--- config.mk ---
export PLATFORM = ihp-sg13g2
export DESIGN_NAME = controller_multi_cycle_flat
export DESIGN_NICKNAME = d
export VERILOG_FILES = /design/src/rtl/rv_ctrl_pkg.sv /design/src/rtl/controller_multi_cycle_if.sv /design/src/rtl/branch_cond.sv /design/src/rtl/controller_multi_cycle.sv /design/src/flat_wrapper.sv
export SDC_FILE = /design/constraint.sdc
export NUM_CORES = 1
export LEC_CHECK = 0
export BUFFER_PORTS_ARGS = -buffer_cell sg13g2_buf_4
export CAP_MARGIN = 20
export CORE_AREA = 20 20 83 86
export DETAILED_ROUTE_END_ITERATION = 12
export DIE_AREA = 0 0 103 106
export MAX_ROUTING_LAYER = Metal4
export SYNTH_ARGS = -nofsm -noshare
export SYNTH_HDL_FRONTEND = slang
export SYNTH_SLANG_ARGS = --single-unit
--- constraint.sdc ---
create_clock -name clk -period 1.4 [get_ports clk]
set_clock_uncertainty 0.2 [all_clocks]
set_input_delay 0.28 -clock clk [delete_from_list [all_inputs] [get_ports clk]]
set_output_delay 0.28 -clock clk [all_outputs]
set_load 0.1 [all_outputs]
--- src/rtl/rv_ctrl_pkg.sv ---
// ---------------------------------------------------------------------------
// rv_ctrl_pkg
// Shared constants for the RV32I control path: opcode values, multi-cycle
// FSM state codes, datapath mux / ALU / immediate encodings and the branch
// funct3 values. Also provides small decode helpers used by the controllers.
// No ports (package).
// ---------------------------------------------------------------------------
package rv_ctrl_pkg;

  // Opcodes handled by the core
  localparam logic [6:0] OP_LOAD   = 7'd3;
  localparam logic [6:0] OP_IMM    = 7'd19;
  localparam logic [6:0] OP_STORE  = 7'd35;
  localparam logic [6:0] OP_R      = 7'd51;
  localparam logic [6:0] OP_LUI    = 7'd55;
  localparam logic [6:0] OP_BRANCH = 7'd99;
  localparam logic [6:0] OP_JALR   = 7'd103;
  localparam logic [6:0] OP_JAL    = 7'd111;

  // Multi-cycle FSM state codes (also visible on state_dbg)
  localparam logic [3:0] S_FETCH     = 4'd0;
  localparam logic [3:0] S_DECODE    = 4'd1;
  localparam logic [3:0] S_MEM_ADR   = 4'd2;
  localparam logic [3:0] S_MEM_READ  = 4'd3;
  localparam logic [3:0] S_MEM_WB    = 4'd4;
  localparam logic [3:0] S_MEM_WRITE = 4'd5;
  localparam logic [3:0] S_EXEC_R    = 4'd6;
  localparam logic [3:0] S_EXEC_I    = 4'd7;
  localparam logic [3:0] S_ALU_WB    = 4'd8;
  localparam logic [3:0] S_BRANCH    = 4'd9;
  localparam logic [3:0] S_JAL       = 4'd10;
  localparam logic [3:0] S_JALR      = 4'd11;
  localparam logic [3:0] S_LINK      = 4'd12;
  localparam logic [3:0] S_LUI       = 4'd13;

  // Result bus source
  localparam logic [1:0] RES_ALU_OUT    = 2'b00;
  localparam logic [1:0] RES_MDR        = 2'b01;
  localparam logic [1:0] RES_ALU_RESULT = 2'b10;
  localparam logic [1:0] RES_IMM        = 2'b11;

  // ALU operand A source
  localparam logic [1:0] SRC_A_PC     = 2'b00;
  localparam logic [1:0] SRC_A_OLD_PC = 2'b01;
  localparam logic [1:0] SRC_A_RS1    = 2'b10;

  // ALU operand B source
  localparam logic [1:0] SRC_B_RS2  = 2'b00;
  localparam logic [1:0] SRC_B_IMM  = 2'b01;
  localparam logic [1:0] SRC_B_FOUR = 2'b10;

  // ALU operation class
  localparam logic [1:0] ALU_ADD    = 2'b00;
  localparam logic [1:0] ALU_SUB    = 2'b01;
  localparam logic [1:0] ALU_RFUNCT = 2'b10;
  localparam logic [1:0] ALU_IFUNCT = 2'b11;

  // Immediate format
  localparam logic [2:0] IMM_I = 3'b000;
  localparam logic [2:0] IMM_S = 3'b001;
  localparam logic [2:0] IMM_B = 3'b010;
  localparam logic [2:0] IMM_J = 3'b011;
  localparam logic [2:0] IMM_U = 3'b100;

  // Branch funct3 values
  localparam logic [2:0] F3_BEQ = 3'b000;
  localparam logic [2:0] F3_BNE = 3'b001;
  localparam logic [2:0] F3_BLT = 3'b100;
  localparam logic [2:0] F3_BGE = 3'b101;

  // Immediate format selected purely from the opcode; unknown opcodes fall
  // back to the I format so the extender always sees a defined select.
  function automatic logic [2:0] imm_src_for(input logic [6:0] opcode);
    logic [2:0] sel;
    sel = IMM_I;
    case (opcode)
      OP_STORE:  sel = IMM_S;
      OP_BRANCH: sel = IMM_B;
      OP_JAL:    sel = IMM_J;
      OP_LUI:    sel = IMM_U;
      default:   sel = IMM_I;
    endcase
    return sel;
  endfunction

  function automatic logic is_known_opcode(input logic [6:0] opcode);
    logic known;
    known = 1'b0;
    case (opcode)
      OP_LOAD, OP_IMM, OP_STORE, OP_R,
      OP_LUI, OP_BRANCH, OP_JALR, OP_JAL: known = 1'b1;
      default:                            known = 1'b0;
    endcase
    return known;
  endfunction

endpackage

--- src/rtl/controller_multi_cycle_if.sv ---
// ---------------------------------------------------------------------------
// controller_multi_cycle_if
// Bundle between the multi-cycle controller and the datapath.
//   Datapath -> controller: opcode, funct3, zero, neg, mem_ready
//   Controller -> datapath: pc_write, adr_src, mem_write, ir_write,
//     result_src, alu_src_a, alu_src_b, alu_op, imm_src, reg_write,
//     illegal_instr, state_dbg
// master = controller side, slave = datapath side.
// ---------------------------------------------------------------------------
interface controller_multi_cycle_if;

  logic [6:0] opcode;
  logic [2:0] funct3;
  logic       zero;
  logic       neg;
  logic       mem_ready;

  logic       pc_write;
  logic       adr_src;
  logic       mem_write;
  logic       ir_write;
  logic [1:0] result_src;
  logic [1:0] alu_src_a;
  logic [1:0] alu_src_b;
  logic [1:0] alu_op;
  logic [2:0] imm_src;
  logic       reg_write;
  logic       illegal_instr;
  logic [3:0] state_dbg;

  modport master (
    input  opcode, funct3, zero, neg, mem_ready,
    output pc_write, adr_src, mem_write, ir_write, result_src,
           alu_src_a, alu_src_b, alu_op, imm_src, reg_write,
           illegal_instr, state_dbg
  );

  modport slave (
    output opcode, funct3, zero, neg, mem_ready,
    input  pc_write, adr_src, mem_write, ir_write, result_src,
           alu_src_a, alu_src_b, alu_op, imm_src, reg_write,
           illegal_instr, state_dbg
  );

endinterface

--- src/rtl/branch_cond.sv ---
// ---------------------------------------------------------------------------
// branch_cond
// Combinational branch decision from the ALU compare flags.
//   funct3 in  3  branch type (BEQ/BNE/BLT/BGE)
//   zero   in  1  ALU result == 0
//   neg    in  1  ALU signed result < 0
//   taken  out 1  branch is taken
// Unsupported funct3 values are treated as not taken.
// ---------------------------------------------------------------------------
module branch_cond
  import rv_ctrl_pkg::*;
(
  input  logic [2:0] funct3,
  input  logic       zero,
  input  logic       neg,
  output logic       taken
);

  // The ALU computes rs1 - rs2, so equality is the zero flag and signed
  // less-than is the neg flag.
  always_comb begin
    taken = 1'b0;
    case (funct3)
      F3_BEQ:  taken = zero;
      F3_BNE:  taken = ~zero;
      F3_BLT:  taken = neg;
      F3_BGE:  taken = ~neg;
      default: taken = 1'b0;
    endcase
  end

endmodule

--- src/rtl/controller_multi_cycle.sv ---
// ---------------------------------------------------------------------------
// controller_multi_cycle
// Main sequencing FSM of the multi-cycle RV32I core. Steps each instruction
// through fetch/decode/execute/memory/writeback on a shared memory port and
// a single reused ALU, and drives all datapath selects and write enables.
//   clk   in  1  system clock
//   rst_n in  1  asynchronous active-low reset (forces FETCH)
//   ctrl  master modport of controller_multi_cycle_if (see that file)
// Outputs are Moore on the state register, except that FETCH loads and the
// BRANCH PC load are gated by mem_ready and the branch flags respectively.
// ---------------------------------------------------------------------------
module controller_multi_cycle
  import rv_ctrl_pkg::*;
(
  input  logic                     clk,
  input  logic                     rst_n,
  controller_multi_cycle_if.master ctrl
);

  logic [3:0] state_q;
  logic [3:0] state_d;
  logic       branch_taken;

  logic       pc_write;
  logic       adr_src;
  logic       mem_write;
  logic       ir_write;
  logic [1:0] result_src;
  logic [1:0] alu_src_a;
  logic [1:0] alu_src_b;
  logic [1:0] alu_op;
  logic       reg_write;
  logic       illegal_instr;

  branch_cond u_branch_cond (
    .funct3 (ctrl.funct3),
    .zero   (ctrl.zero),
    .neg    (ctrl.neg),
    .taken  (branch_taken)
  );

  // State register; reset drops the FSM back to FETCH even mid-instruction.
  always_ff @(posedge clk or negedge rst_n) begin
    if (!rst_n) begin
      state_q <= S_FETCH;
    end else begin
      state_q <= state_d;
    end
  end

  // Next-state logic. Unknown opcodes in DECODE and unreachable state codes
  // both fall back to FETCH.
  always_comb begin
    state_d = S_FETCH;
    case (state_q)
      S_FETCH:     state_d = ctrl.mem_ready ? S_DECODE : S_FETCH;
      S_DECODE: begin
        case (ctrl.opcode)
          OP_LOAD, OP_STORE: state_d = S_MEM_ADR;
          OP_R:              state_d = S_EXEC_R;
          OP_IMM:            state_d = S_EXEC_I;
          OP_BRANCH:         state_d = S_BRANCH;
          OP_JAL:            state_d = S_JAL;
          OP_JALR:           state_d = S_JALR;
          OP_LUI:            state_d = S_LUI;
          default:           state_d = S_FETCH;
        endcase
      end
      S_MEM_ADR:   state_d = (ctrl.opcode == OP_LOAD) ? S_MEM_READ : S_MEM_WRITE;
      S_MEM_READ:  state_d = ctrl.mem_ready ? S_MEM_WB : S_MEM_READ;
      S_MEM_WB:    state_d = S_FETCH;
      S_MEM_WRITE: state_d = ctrl.mem_ready ? S_FETCH : S_MEM_WRITE;
      S_EXEC_R:    state_d = S_ALU_WB;
      S_EXEC_I:    state_d = S_ALU_WB;
      S_ALU_WB:    state_d = S_FETCH;
      S_BRANCH:    state_d = S_FETCH;
      S_JAL:       state_d = S_ALU_WB;
      S_JALR:      state_d = S_LINK;
      S_LINK:      state_d = S_ALU_WB;
      S_LUI:       state_d = S_FETCH;
      default:     state_d = S_FETCH;
    endcase
  end

  // Output decode. DECODE precomputes old_pc + imm so a branch or JAL target
  // is already in alu_out; JAL then reuses the ALU for old_pc + 4 as the
  // link value, and JALR does the same in LINK after loading the PC. Strobes
  // are forced low while reset is asserted because FETCH would otherwise
  // follow mem_ready.
  always_comb begin
    pc_write      = 1'b0;
    adr_src       = 1'b0;
    mem_write     = 1'b0;
    ir_write      = 1'b0;
    result_src    = RES_ALU_OUT;
    alu_src_a     = SRC_A_PC;
    alu_src_b     = SRC_B_RS2;
    alu_op        = ALU_ADD;
    reg_write     = 1'b0;
    illegal_instr = 1'b0;
    case (state_q)
      S_FETCH: begin
        alu_src_b  = SRC_B_FOUR;
        result_src = RES_ALU_RESULT;
        ir_write   = ctrl.mem_ready;
        pc_write   = ctrl.mem_ready;
      end
      S_DECODE: begin
        alu_src_a     = SRC_A_OLD_PC;
        alu_src_b     = SRC_B_IMM;
        illegal_instr = ~is_known_opcode(ctrl.opcode);
      end
      S_MEM_ADR: begin
        alu_src_a = SRC_A_RS1;
        alu_src_b = SRC_B_IMM;
      end
      S_MEM_READ: begin
        adr_src = 1'b1;
      end
      S_MEM_WB: begin
        result_src = RES_MDR;
        reg_write  = 1'b1;
      end
      S_MEM_WRITE: begin
        adr_src   = 1'b1;
        mem_write = 1'b1;
      end
      S_EXEC_R: begin
        alu_src_a = SRC_A_RS1;
        alu_op    = ALU_RFUNCT;
      end
      S_EXEC_I: begin
        alu_src_a = SRC_A_RS1;
        alu_src_b = SRC_B_IMM;
        alu_op    = ALU_IFUNCT;
      end
      S_ALU_WB: begin
        reg_write = 1'b1;
      end
      S_BRANCH: begin
        alu_src_a = SRC_A_RS1;
        alu_op    = ALU_SUB;
        pc_write  = branch_taken;
      end
      S_JAL: begin
        alu_src_a = SRC_A_OLD_PC;
        alu_src_b = SRC_B_FOUR;
        pc_write  = 1'b1;
      end
      S_JALR: begin
        alu_src_a  = SRC_A_RS1;
        alu_src_b  = SRC_B_IMM;
        result_src = RES_ALU_RESULT;
        pc_write   = 1'b1;
      end
      S_LINK: begin
        alu_src_a = SRC_A_OLD_PC;
        alu_src_b = SRC_B_FOUR;
      end
      S_LUI: begin
        result_src = RES_IMM;
        reg_write  = 1'b1;
      end
      default: begin
        pc_write = 1'b0;
      end
    endcase
    if (!rst_n) begin
      pc_write      = 1'b0;
      ir_write      = 1'b0;
      mem_write     = 1'b0;
      reg_write     = 1'b0;
      illegal_instr = 1'b0;
    end
  end

  assign ctrl.pc_write      = pc_write;
  assign ctrl.adr_src       = adr_src;
  assign ctrl.mem_write     = mem_write;
  assign ctrl.ir_write      = ir_write;
  assign ctrl.result_src    = result_src;
  assign ctrl.alu_src_a     = alu_src_a;
  assign ctrl.alu_src_b     = alu_src_b;
  assign ctrl.alu_op        = alu_op;
  assign ctrl.imm_src       = imm_src_for(ctrl.opcode);
  assign ctrl.reg_write     = reg_write;
  assign ctrl.illegal_instr = illegal_instr;
  assign ctrl.state_dbg     = state_q;

endmodule

--- src/flat_wrapper.sv ---
// flat-port wrapper written by rule: the top's interface ports become plain ports
module controller_multi_cycle_flat import rv_ctrl_pkg::*;
  (clk, rst_n, ctrl_opcode, ctrl_funct3, ctrl_zero, ctrl_neg, ctrl_mem_ready, ctrl_pc_write, ctrl_adr_src, ctrl_mem_write, ctrl_ir_write, ctrl_result_src, ctrl_alu_src_a, ctrl_alu_src_b, ctrl_alu_op, ctrl_imm_src, ctrl_reg_write, ctrl_illegal_instr, ctrl_state_dbg);
  controller_multi_cycle_if ctrl_i ();
  input  logic clk;
  input  logic rst_n;
  input wire logic [$bits(ctrl_i.opcode)-1:0] ctrl_opcode;
  input wire logic [$bits(ctrl_i.funct3)-1:0] ctrl_funct3;
  input wire logic [$bits(ctrl_i.zero)-1:0] ctrl_zero;
  input wire logic [$bits(ctrl_i.neg)-1:0] ctrl_neg;
  input wire logic [$bits(ctrl_i.mem_ready)-1:0] ctrl_mem_ready;
  output wire logic [$bits(ctrl_i.pc_write)-1:0] ctrl_pc_write;
  output wire logic [$bits(ctrl_i.adr_src)-1:0] ctrl_adr_src;
  output wire logic [$bits(ctrl_i.mem_write)-1:0] ctrl_mem_write;
  output wire logic [$bits(ctrl_i.ir_write)-1:0] ctrl_ir_write;
  output wire logic [$bits(ctrl_i.result_src)-1:0] ctrl_result_src;
  output wire logic [$bits(ctrl_i.alu_src_a)-1:0] ctrl_alu_src_a;
  output wire logic [$bits(ctrl_i.alu_src_b)-1:0] ctrl_alu_src_b;
  output wire logic [$bits(ctrl_i.alu_op)-1:0] ctrl_alu_op;
  output wire logic [$bits(ctrl_i.imm_src)-1:0] ctrl_imm_src;
  output wire logic [$bits(ctrl_i.reg_write)-1:0] ctrl_reg_write;
  output wire logic [$bits(ctrl_i.illegal_instr)-1:0] ctrl_illegal_instr;
  output wire logic [$bits(ctrl_i.state_dbg)-1:0] ctrl_state_dbg;
  assign ctrl_i.opcode = ctrl_opcode;
  assign ctrl_i.funct3 = ctrl_funct3;
  assign ctrl_i.zero = ctrl_zero;
  assign ctrl_i.neg = ctrl_neg;
  assign ctrl_i.mem_ready = ctrl_mem_ready;
  assign ctrl_pc_write = ctrl_i.pc_write;
  assign ctrl_adr_src = ctrl_i.adr_src;
  assign ctrl_mem_write = ctrl_i.mem_write;
  assign ctrl_ir_write = ctrl_i.ir_write;
  assign ctrl_result_src = ctrl_i.result_src;
  assign ctrl_alu_src_a = ctrl_i.alu_src_a;
  assign ctrl_alu_src_b = ctrl_i.alu_src_b;
  assign ctrl_alu_op = ctrl_i.alu_op;
  assign ctrl_imm_src = ctrl_i.imm_src;
  assign ctrl_reg_write = ctrl_i.reg_write;
  assign ctrl_illegal_instr = ctrl_i.illegal_instr;
  assign ctrl_state_dbg = ctrl_i.state_dbg;
  controller_multi_cycle u_core (.clk(clk), .rst_n(rst_n), .ctrl(ctrl_i));
endmodule
* Yosys cells after proc, flatten, opt, wreduce, memory -nomap -nowiden
Index checks and enable logic that the tools add are counted.
Widths: inputs -> output; s select.
** Operators by class
- Equal/unequal tests :: 24
- Mux-type cells :: 25
- Bitwise gates (word level) :: 3
- Reduce and logical (&&, ||, !) cells :: 13
** Operators with widths (number)
- $pmux 4 s7 :: 2
- $eq 4x4->1 const B :: 6
- $eq 7x6->1 const B :: 3
- $eq 7x7->1 const B :: 3
- $eq 4x3->1 const B :: 4
- $mux 1 :: 13
- $pmux 2 s3 :: 2
- $pmux 3 s4 :: 1
- $mux 3 :: 3
- $reduce_or 3->1 :: 3
- $eq 4x2->1 const B :: 2
- $pmux 2 s2 :: 2
- $reduce_or 2->1 :: 4
- $reduce_or 4->1 :: 2
- $reduce_or 8->1 :: 1
- $eq 7x2->1 const B :: 1
- $eq 7x5->1 const B :: 1
- $eq 3x3->1 const B :: 2
- $reduce_or 5->1 :: 1
- $eq 4x1->1 const B :: 1
- $logic_not 4->1 :: 1
- $pmux 1 s4 :: 1
- $eq 3x1->1 const B :: 1
- $logic_not 3->1 :: 1
- 2 further kinds :: 4
** Word-level totals
- Word-level logic and storage cells :: 66
- Bits in registers :: 4
- Input bits :: 15
- Output and inout port bits :: 21

* Longest topological paths before layout
Gate-level depths: netlist of run 1.
- Word-level depth :: 7
- Gate-level depth with buffers :: 5
- Depth with buffers taken out :: 4

* Hierarchy
A second synthesis of run 1 with hierarchy kept.
** Second synthesis, totals
- Cells, all modules :: 106
- Area, all modules :: 1215.5 µm²
** By module, submodules not included
- controller_multi_cycle :: seq. area each 196.0 µm², times used 1, area each 1162.9 µm², cells an instance 102
- branch_cond :: seq. area each 0.0 µm², times used 1, area each 52.6 µm², cells an instance 4

* Worst setup path after synthesis of run 1
OpenSTA, ideal clock, no wires.
- Path type :: flip-flop to output port
- Start :: register u_core.state_q[3], in the netlist u_core.ctrl.state_dbg[3]
- End :: output port ctrl_reg_write
- Setup slack :: -0.896 ns
- Cell stages (with the launch flop) :: 6
- Arrival time :: 1.816 ns
- Buffers on the path :: 1
- Data required time :: 0.920 ns
- Path through :: dfrbpq_1 buf_8 inv_1 nor3_1 nor2_1 nor3_1
** Between the ends
- Word-level cells in the longest chain between the ends :: 4
- Elaborated cells between the ends (all ways) :: 6
** RTL lines
- from (decl) :: line controller_multi_cycle.sv:20 : logic [3:0] state_q;
- from (signal assigned) :: line controller_multi_cycle.sv:47 : state_q <= state_d;
- $eq 4x3->1 or $eq 4x4->1 (tied branches) :: line controller_multi_cycle.sv:101 : case (state_q)
- $reduce_or 3->1 (no source line) (*)
- $mux 1 (*) :: line controller_multi_cycle.sv:101
- $mux 1 (*) :: line controller_multi_cycle.sv:168 : if (!rst_n) begin
- to (decl) :: line flat_wrapper.sv:21 : output wire logic [$bits(ctrl_i.reg_write)-1:0] ctrl_reg_write;
Every way passes the cells marked *; elsewhere a longest branch is shown, timed or not.

* Worst setup path after layout of run 1
- Start :: register u_core.state_q[1], in the netlist u_core.ctrl.state_dbg[1]
- End :: output port ctrl_alu_src_b[0]
** Between the ends
- Word-level cells in the longest chain between the ends :: 3
- Elaborated cells between the ends (all ways) :: 10
** RTL lines
- $eq 4x2->1 (tied with other cells) :: line controller_multi_cycle.sv:101
- $reduce_or 4->1 (no source line) or $reduce_or 3->1 (tied branches)
- $pmux 2 s2 (*) :: line controller_multi_cycle.sv:101
- to (decl) :: line flat_wrapper.sv:18 : output wire logic [$bits(ctrl_i.alu_src_b)-1:0] ctrl_alu_src_b;
Marks and branches as above.

==> results of run 1 <==
how the worst min path moves through the flow:
stage                                        start                        to  slack [ns]  depth (start not counted)
final                               ctrl_opcode[3]  u_core.ctrl.state_dbg[0]        0.14                          2
after detailed placement  u_core.ctrl.state_dbg[0]  u_core.ctrl.state_dbg[2]        0.21                          3
after global routing                         rst_n  u_core.ctrl.state_dbg[0]        0.14                          1
after global placement    u_core.ctrl.state_dbg[0]  u_core.ctrl.state_dbg[2]        0.22                          3
after CTS                                    rst_n  u_core.ctrl.state_dbg[2]        0.15                          1
after floorplan                     ctrl_opcode[3]  u_core.ctrl.state_dbg[0]        0.16                          1
cell families (layout without fill, tap and decap cells):
| family | Yosys count | in the layout | share of synthesized area |
|---|---|---|---|
| mux | 1 | 1 | 0.0135 |
| compound gates | 30 | 30 | 0.212 |
| xor+xnor | 4 | 4 | 0.0432 |
| buf+inv | 16 | 78 | 0.116 |
| simple gates | 69 | 69 | 0.470 |
| flops | 4 | 4 | 0.146 |
power by group through the flow:
| stage | Sequential, mW | Combinational (mW) | Clock, mW |
|---|---|---|---|
| global placement | 0.176 | 0.350 | 0 |
| finish | 0.176 | 0.427 | 0.0683 |
| floorplan | 0.195 | 0.236 | 0 |
| detailed placement | 0.176 | 0.355 | 0 |
| CTS | 0.174 | 0.393 | 0.0709 |
| global route | 0.176 | 0.448 | 0.0844 |
worst max-delay path, cell delays in order, from the launching register on:
cell      delay, ns
dfrbpq_2       0.22
buf_8          0.10
and2_2         0.13
a21oi_2        0.06
o21ai_1        0.16
buf_8          0.15
metal layers:
metal | track usage | vias up | share of wire
Metal5 | - | - | 0
Metal1 | - | 557 | -
Metal4 | 0 | 0 | 0.025
Metal3 | 0.0767 | 32 | 0.43
Metal2 | 0.143 | 512 | 0.55
layout make-up:
cell class | instances | area (um2) | share of cell area
multi-input cells | 104 | 1150 | 0.473
repair buffers | 68 | 1000 | 0.412
flip-flops and latches | 4 | 203 | 0.0835
inverters | 7 | 49.0 | 0.0201
clock buffers | 3 | 27.2 | 0.0112
what timing repair did:
item / 4_1_cts / 5_1_grt
gates resized for setup: 16 / 28
setup endpoints to repair: 11 / 14
pin swaps: 3 / 12
setup buffers: 5 / 6
per-stage QoR:
| stage | instance area, um2 | hold slack [ns] | setup slack [ns] |
|---|---|---|---|
| after floorplan | 1510 | 0.161 | -0.519 |
| after global placement | 2010 | 0.216 | 0.0367 |
| final | 2430 | 0.145 | -0.0359 |
| after detailed placement | 2010 | 0.209 | 0.0274 |
| after global routing | 2430 | 0.141 | -0.0971 |
| after CTS | 2200 | 0.146 | -0.0387 |
cells in the final DEF, fill, tap and decap left out, types with 7 or more instances in the layout:
cell,Yosys,final
nand2_1,8,7
buf_4,2,20
a21oi_2,0,8
buf_2,3,9
o21ai_1,10,10
nand3_1,8,8
buf_1,2,23
buf_8,2,17
==> flow_metrics.env, run 1 <==
export IMPL_maxSlewViolCount=0
export IMPL_cap_viol_max_count=0
export IMPL_antenna_cells=0
export IMPL_ys_seq_elements=4
export IMPL_drc=0
export IMPL_cts_buffer_depth=2
export IMPL_cts_root_buf="buf_2"
export IMPL_gp_congestion=0.645
export IMPL_setup_worst_path_end="ctrl_alu_src_b[0]"
export IMPL_irDropWorstVdd_v=0.00615
export IMPL_largest_reg_flops=4
export IMPL_dr_wl_metal4_um=111
export IMPL_cp_required_ns=0.92
export IMPL_drt_first_iter_violations=41
export IMPL_fin_nets=203
export IMPL_gr_total_overflow=0
export IMPL_ant_nets=0
export IMPL_clkLatencyLatePin_ns=0.13
export IMPL_cts_sinks=4
export IMPL_wl_um=4370
export IMPL_p_total_uw=672
export IMPL_wl_metal3_um=1870
export IMPL_reg2reg_depth=6
export IMPL_p_per_area_nw_per_um2=276
export IMPL_core_area_um2=3770
export IMPL_syn_inst=124
export IMPL_rows=16
export IMPL_crit_type="reg -> out"
export IMPL_reg2reg_from="u_core.ctrl.state_dbg[3]"
export IMPL_cts_tree="done"
export IMPL_sequentialPowerShare=0.262
export IMPL_drive_gt1_frac=0.484
export IMPL_nWellTaps=0
export IMPL_r2r_end="u_core.ctrl.state_dbg[1]"
export IMPL_synth_most_common_cell="a21oi_1"
export IMPL_cts_buffers_inserted=3
export IMPL_avgSynthCellArea_um2=10.8
export IMPL_grtUsageTotal=0.0735
export IMPL_utilization=0.645
export IMPL_synth_nets=139
export IMPL_dieArea_um2=10900
export IMPL_h_tree_depth=1
export IMPL_finalWorstSetupSlack_ns=-0.0359
export IMPL_die_h_um=106
export IMPL_synth_top_cell_area_share=0.146
export IMPL_ys_seq_area_frac=0.146
export IMPL_power_leakage_nw=109
export IMPL_grt_max_degree=9
export IMPL_end_kind="output port"
export IMPL_critPathArrivalTime_ns=0.96
export IMPL_hold_viol_final=0
export IMPL_synth_area_leaders="dfrbpq_1, a21oi_1, o21ai_1"
export IMPL_maxSlewHeadroom=0.936
export IMPL_violations="setup timing"
export IMPL_drtPass1Iterations=4
export IMPL_internal_power_uw=381
export IMPL_status="complete, but fails checks"
export IMPL_combPwrFrac=0.636
export IMPL_wl_metal2_um=2390
export IMPL_vias_per_cell=5.92
export IMPL_die_w_um=103
export IMPL_hpwl_um=3330
export IMPL_reg2reg_slack_ns=0.18
export IMPL_synthDistinctLibCells=28
export IMPL_io_buffer_count=35
export IMPL_syn_cell_area_um2=1340
export IMPL_initial_core_util=0.356
export IMPL_synthTopCellsByCount="a21oi_1, nor2_1, o21ai_1"
export IMPL_clkPwrFrac=0.102
export IMPL_synth_main_ff_cell="dfrbpq_1"
export IMPL_path_max_fanout=6
export IMPL_synth_top_area_cell="dfrbpq_1"
export IMPL_fin_crit_sh=1.03
export IMPL_place_inst=172
export IMPL_dr_total_vias=1101
export IMPL_wire_per_inst_um=23.5
export IMPL_fmax_mhz=696
export IMPL_ioPinCount=36
export IMPL_fin_tns_setup_ns=-0.0968
export IMPL_worst_setup_path_start_kind="register"
export IMPL_grt_pass1_wl_um=6520
export IMPL_rsz0062_at_grt="true"
export IMPL_drv_fanout=0
export IMPL_worst_pin_slew_ns=0.160
export IMPL_grt_pass1_vias=1065
export IMPL_ctsHoldBuffers=0
export IMPL_path_clk_slew_ns=0.03
export IMPL_switching_share=0.432
export IMPL_finalCriticalPeriod_ns=1.44
export IMPL_area_delta_synth_final_pct=81.0
export IMPL_hp_class="in -> reg"
export IMPL_startpoint="u_core.ctrl.state_dbg[1]"
export IMPL_finalSetupViolCount=5
export IMPL_power_switching_uw=290
export IMPL_layoutNonFillerInstCount=186
export IMPL_ys_warn_count=1
export IMPL_fillerInstances=200
export IMPL_antenna_found_initial=0
Power figures use the tool's default switching activity.
==> run 2: changes to the inputs <==
--- a/config.mk
+++ b/config.mk
@@ -5,11 +5,11 @@
 export SDC_FILE = /design/constraint.sdc
 export NUM_CORES = 1
 export LEC_CHECK = 0
-export BUFFER_PORTS_ARGS = -buffer_cell sg13g2_buf_4
 export CAP_MARGIN = 20
 export CORE_AREA = 20 20 83 86
 export DETAILED_ROUTE_END_ITERATION = 12
 export DIE_AREA = 0 0 103 106
+export DONT_BUFFER_PORTS = 1
 export MAX_ROUTING_LAYER = Metal4
 export SYNTH_ARGS = -nofsm -noshare
 export SYNTH_HDL_FRONTEND = slang
==> flow_metrics.env, run 2 (synthesis results as in run 1) <==
export IMPL_status="complete, but fails checks"
export IMPL_violations="setup timing"
export IMPL_ctsHoldBuffers=0
export IMPL_gp_congestion=0.660
export IMPL_worst_pin_slew_ns=0.243
export IMPL_hold_viol_final=0
export IMPL_ioPinCount=36
export IMPL_area_delta_synth_final_pct=64.6
export IMPL_grt_pass1_vias=931
export IMPL_maxSlewHeadroom=0.903
export IMPL_cp_depth=6
export IMPL_fin_nets=185
export IMPL_irDropWorstVdd_v=0.00278
export IMPL_die_h_um=106
export IMPL_wire_per_inst_um=26.1
export IMPL_cts_buffer_depth=2
export IMPL_cts_root_buf="buf_2"
export IMPL_fin_tns_setup_ns=-0.187
export IMPL_rsz0062_at_grt="true"
export IMPL_antenna_cells=0
export IMPL_placed_area_um2=1900
export IMPL_h_tree_depth=1
export IMPL_cp_required_ns=0.92
export IMPL_cp_top_family="buffers and inverters"
export IMPL_utilization=0.587
export IMPL_wl_um=4390
export IMPL_final_cell_mix="buf_8, buf_1, o21ai_1, buf_2"
export IMPL_reg2reg_depth=6
export IMPL_cts_tree="done"
export IMPL_hpwl_um=3140
export IMPL_io_buffer_count=0
export IMPL_path_max_fanout=8
export IMPL_ant_nets=0
export IMPL_place_inst=148
export IMPL_grt_pass1_wl_um=5960
export IMPL_cts_buffers_inserted=3
export IMPL_antenna_found_initial=0
export IMPL_dr_total_vias=1017
export IMPL_drive_gt1_frac=0.464
export IMPL_dieArea_um2=10900
export IMPL_drt_first_iter_violations=83
export IMPL_fmax_mhz=689
export IMPL_cap_viol_max_count=0
export IMPL_final_area_um2=2210
export IMPL_post_place_ws_ns=0.0595
export IMPL_slowest_delay_ns=0.23
export IMPL_p_per_area_nw_per_um2=296
export IMPL_nWellTaps=0
export IMPL_grt_max_degree=11
export IMPL_largest_reg_flops=4
export IMPL_fin_crit_sh=1.04
export IMPL_end_kind="output port"
export IMPL_layoutNonFillerInstCount=168
export IMPL_path_clk_slew_ns=0.03
export IMPL_drc=0
export IMPL_finalSetupViolCount=7
export IMPL_gr_total_overflow=0
export IMPL_finalCriticalPeriod_ns=1.45
export IMPL_drv_fanout=0
export IMPL_cts_sinks=4
export IMPL_worst_path_buf_inv=2
export IMPL_maxSlewViolCount=0
export IMPL_die_w_um=103
export IMPL_core_area_um2=3770
export IMPL_clkLatencyLatePin_ns=0.14
export IMPL_path_cells="buf_8, xor2_1, nor2_2, nor2_2, nor3_2, buf_8"
export IMPL_critPathArrivalTime_ns=0.97
export IMPL_drtPass1Iterations=4
export IMPL_grtUsageTotal=0.0692
export IMPL_p_total_uw=656
export IMPL_crit_type="reg -> out"
export IMPL_finalWorstSetupSlack_ns=-0.0509
export IMPL_initial_core_util=0.356
export IMPL_min_path_cells=1
export IMPL_hp_class="in -> reg"
export IMPL_rows=16
export IMPL_vias_per_cell=6.05
export IMPL_hold_worst_slack_ns=0.0234
export IMPL_worst_setup_path_start_kind="register"
export IMPL_cp_slowest_cell="dfrbpq_2"
export IMPL_power_leakage_nw=119
==> run 2: cell count changes in the layout (fill, tap and decap cells not counted), moves of 2 or more <==
| cell | delta |
|---|---|
| buf_8 | +4 |
| buf_1 | -2 |
| nor2_1 | -2 |
| buf_4 | -19 |
| nor2_2 | +2 |
==> run 2: final timing paths <==
kind | slack (ns) | end | start
max | -0.05 | ctrl_reg_write | u_core.ctrl.state_dbg[0]
max in group asynchronous | 0.94 | u_core.ctrl.state_dbg[1] | rst_n
min reg2reg | 0.25 | u_core.ctrl.state_dbg[2] | u_core.ctrl.state_dbg[0]
min | 0.02 | u_core.ctrl.state_dbg[0] | ctrl_opcode[3]
max reg2reg | 0.22 | u_core.ctrl.state_dbg[2] | u_core.ctrl.state_dbg[3]
min in group asynchronous | 0.03 | u_core.ctrl.state_dbg[2] | rst_n
==> run 2: area by class of cell <==
class                      count  area, um2
clock buffer                   3       27.2
inverter                       7       52.6
timing repair buffer          50        762
sequential                     4        203
multi-input combinational    104       1170
fill                         216       1560
==> run 2: layer usage <==
metal	wire, um	vias up	share of wire	GRT usage
Metal4	226	0	0.051	0
Metal5	0	-	0	-
Metal1	-	527	-	-
Metal2	2390	460	0.54	0.130
Metal3	1780	30	0.40	0.0750
==> run 2: worst reg2reg max path, stage by stage, from the launching register on <==
cell and delay [ns]:
dfrbpq_2 0.22, buf_8 0.10, or2_2 0.14, buf_8 0.08, nor3_2 0.16, a22oi_1 0.10
nand2_1 0.06
==> run 2: timing repair <==
action | CTS | global route
pin swaps | 5 | 13
endpoints found under the setup margin | 12 | 10
setup buffers | 7 | 10
gates resized for setup | 8 | 22
==> run 2: where the power goes <==
part | internal [mW] | switching [mW] | total (mW)
logic | 0.163 | 0.244 | 0.407
clock network | 0.0418 | 0.0323 | 0.0742
registers | 0.166 | 0.00944 | 0.175
==> run 3: changes to the inputs <==
--- a/config.mk
+++ b/config.mk
@@ -13,4 +13,5 @@
 export MAX_ROUTING_LAYER = Metal4
 export SYNTH_ARGS = -nofsm -noshare
 export SYNTH_HDL_FRONTEND = slang
+export SYNTH_HIERARCHICAL = 1
 export SYNTH_SLANG_ARGS = --single-unit
==> flow_metrics.env, run 3 <==
export IMPL_cts_buffers_inserted=3
export IMPL_syn_cell_area_um2=1220
export IMPL_cts_tree="done"
export IMPL_fin_crit_sh=1.06
export IMPL_initial_core_util=0.322
export IMPL_drc=0
export IMPL_grt_max_degree=10
export IMPL_reg2reg_from="u_core/ctrl.state_dbg[2]"
export IMPL_switching_share=0.409
export IMPL_combPwrFrac=0.549
export IMPL_cap_viol_max_count=0
export IMPL_path_clk_slew_ns=0.03
export IMPL_cp_slowest_cell="mux2_1"
export IMPL_path_max_fanout=1
export IMPL_reg2reg_depth=7
export IMPL_antenna_found_initial=0
export IMPL_fin_tns_setup_ns=-0.216
export IMPL_rsz0062_at_grt="true"
export IMPL_fmax_mhz=674
export IMPL_finalWorstSetupSlack_ns=-0.0833
export IMPL_cts_buffer_depth=2
export IMPL_core_area_um2=3770
export IMPL_irDropWorstVdd_v=0.00155
export IMPL_drt_first_iter_violations=100
export IMPL_maxSlewViolCount=0
export IMPL_synthDistinctLibCells=28
export IMPL_p_total_uw=526
export IMPL_vias_per_cell=6.51
export IMPL_wl_um=3870
export IMPL_reg2reg_slack_ns=0.22
export IMPL_violations="setup timing"
export IMPL_slowest_delay_ns=0.15
export IMPL_synth_xor_area_frac=0.0239
export IMPL_path_cells="mux2_1, mux2_1, a21o_1, a22oi_1, nor3_2, buf_8"
export IMPL_synth_compound_area_frac=0.206
export IMPL_internal_power_uw=311
export IMPL_end_kind="output port"
export IMPL_status="complete, but fails checks"
export IMPL_finalSetupViolCount=9
export IMPL_synth_nets=121
export IMPL_power_leakage_nw=131
export IMPL_largest_reg_flops=4
export IMPL_ys_warn_count=5
export IMPL_dr_total_vias=976
export IMPL_ant_nets=0
export IMPL_synth_comb_area_leader="simple AND/OR/NAND/NOR gates"
export IMPL_ys_seq_elements=4
export IMPL_clkPwrFrac=0.130
export IMPL_io_buffer_count=0
export IMPL_synthTopCellsByCount="a21oi_1, o21ai_1, nor2_1, nor3_1, inv_1"
export IMPL_worst_pin_slew_ns=0.241
export IMPL_synth_top_cell_area_share=0.161
export IMPL_area_delta_synth_final_pct=65.2
export IMPL_maxSlewHeadroom=0.904
export IMPL_worst_setup_path_start_kind="primary input"
export IMPL_clkLatencyLatePin_ns=0.13
export IMPL_ctsHoldBuffers=0
export IMPL_die_w_um=103
export IMPL_place_inst=136
export IMPL_hold_viol_final=0
export IMPL_drv_fanout=0
export IMPL_avgSynthCellArea_um2=11.5
export IMPL_grt_pass1_vias=908
export IMPL_hp_class="in -> async"
export IMPL_p_per_area_nw_per_um2=262
export IMPL_rows=16
export IMPL_cts_sinks=4
export IMPL_drive_gt1_frac=0.413
export IMPL_hpwl_um=2980
export IMPL_synth_area_mux_share=0.0299
export IMPL_ioPinCount=36
export IMPL_grt_pass1_wl_um=5900
export IMPL_final_cell_mix="buf_1, buf_8, buf_2, o21ai_1, nor2_1"
export IMPL_critPathArrivalTime_ns=1.00
export IMPL_cp_required_ns=0.92
export IMPL_antenna_cells=0
export IMPL_synth_main_ff_cell="dfrbpq_1"
export IMPL_sequentialPowerShare=0.322
export IMPL_crit_type="in -> out"
export IMPL_h_tree_depth=1
export IMPL_power_switching_uw=215
export IMPL_cts_root_buf="buf_2"
export IMPL_finalCriticalPeriod_ns=1.48
export IMPL_gp_congestion=0.677
export IMPL_grtUsageTotal=0.0671
export IMPL_drtPass1Iterations=4
export IMPL_dieArea_um2=10900
export IMPL_wire_per_inst_um=25.8
export IMPL_die_h_um=106
export IMPL_yosys_area_share_simple=0.466
export IMPL_synth_area_leaders="dfrbpq_1, a21oi_1, o21ai_1"
export IMPL_fin_nets=167
export IMPL_r2r_end="u_core/ctrl.state_dbg[2]"
export IMPL_syn_inst=106
export IMPL_layoutNonFillerInstCount=150
export IMPL_nWellTaps=0
export IMPL_ys_seq_area_frac=0.161
export IMPL_synth_top_area_cell="dfrbpq_1"
export IMPL_gr_total_overflow=0
export IMPL_crit_top_cell="mux2_1"
export IMPL_final_common_cell="buf_1"
==> run 3: cell count changes in the layout (fill, tap and decap cells not counted), sizes merged, moves of 2 or more <==
cell    previous run  this run
a21oi             14        10
and3               0         2
and4               1         3
buf               53        49
nand2              8         6
nand2b             9         7
nand3              8         4
nor2b              8         5
or2                3         0
xor2               3         1
==> run 3: worst max-delay path by stage <==
stage                                  start                end  cells past startpoint
global route                  ctrl_funct3[2]      ctrl_pc_write                      6
detailed placement            ctrl_funct3[2]      ctrl_pc_write                      6
finish                        ctrl_funct3[2]      ctrl_pc_write                      6
global placement              ctrl_funct3[2]      ctrl_pc_write                      6
floorplan           u_core/ctrl.state_dbg[3]  ctrl_alu_src_b[0]                      4
CTS                           ctrl_funct3[2]      ctrl_pc_write                      6
==> run 3: logic make-up after synthesis <==
logic type,count (synthesis)
AOI/OAI and AO/OA,26
xor gates and xnor gates,2
buffers and inverters,13
DFF,4
muxes,2
and+or+nand+nor,59
==> run 3: layout make-up <==
cell class | count | area, um2
Timing Repair Buffer | 46 | 729
Inverter | 8 | 52.6
Clock buffer | 3 | 27.2
Multi-Input combinational cell | 89 | 996
Fill cell | 220 | 1770
Sequential cell | 4 | 203
==> run 3: power by group through the flow <==
| stage | clock [mW] | sequential (mW) | combinational, mW |
|---|---|---|---|
| final | 0.0683 | 0.169 | 0.289 |
| after detailed placement | 0 | 0.170 | 0.279 |
| after global routing | 0.0758 | 0.170 | 0.303 |
| after global placement | 0 | 0.170 | 0.276 |
| after CTS | 0.0690 | 0.169 | 0.282 |
| after floorplan | 0 | 0.186 | 0.181 |
==> run 3: worst max-delay path, delay by kind of cell <==
kind                   cells  cell delay [ns]
AND/OR/NAND/NOR            1             0.11
AO/OA/AOI/OAI              2             0.19
buffers and inverters      1             0.13
multiplexers               2             0.29
==> run 3: metrics by stage <==
step                area [um2]  worst slack [ns]  hold slack (ns)  utilization
global route              2010            -0.136           0.0358        0.532
CTS                       1910           -0.0712           0.0421        0.505
global placement          1830           -0.0733            0.182        0.486
floorplan                 1330            -0.422            0.177            -
detailed placement        1830           -0.0951            0.181        0.486
finish                    2010           -0.0833           0.0413        0.532
==> run 3: layer usage <==
metal | global-route usage | wire [um] | vias to the layer above
Metal1 | - | - | 465
Metal2 | 0.127 | 1840 | 476
Metal3 | 0.0724 | 1770 | 35
Metal4 | 0 | 258 | 0
Metal5 | - | 0 | -
==> run 3: timing repair <==
| action | in CTS | in global routing |
|---|---|---|
| pin swaps | 8 | 9 |
| endpoints found under the setup margin | 9 | 14 |
| gates resized for setup | 6 | 9 |
| setup buffers | 4 | 7 |
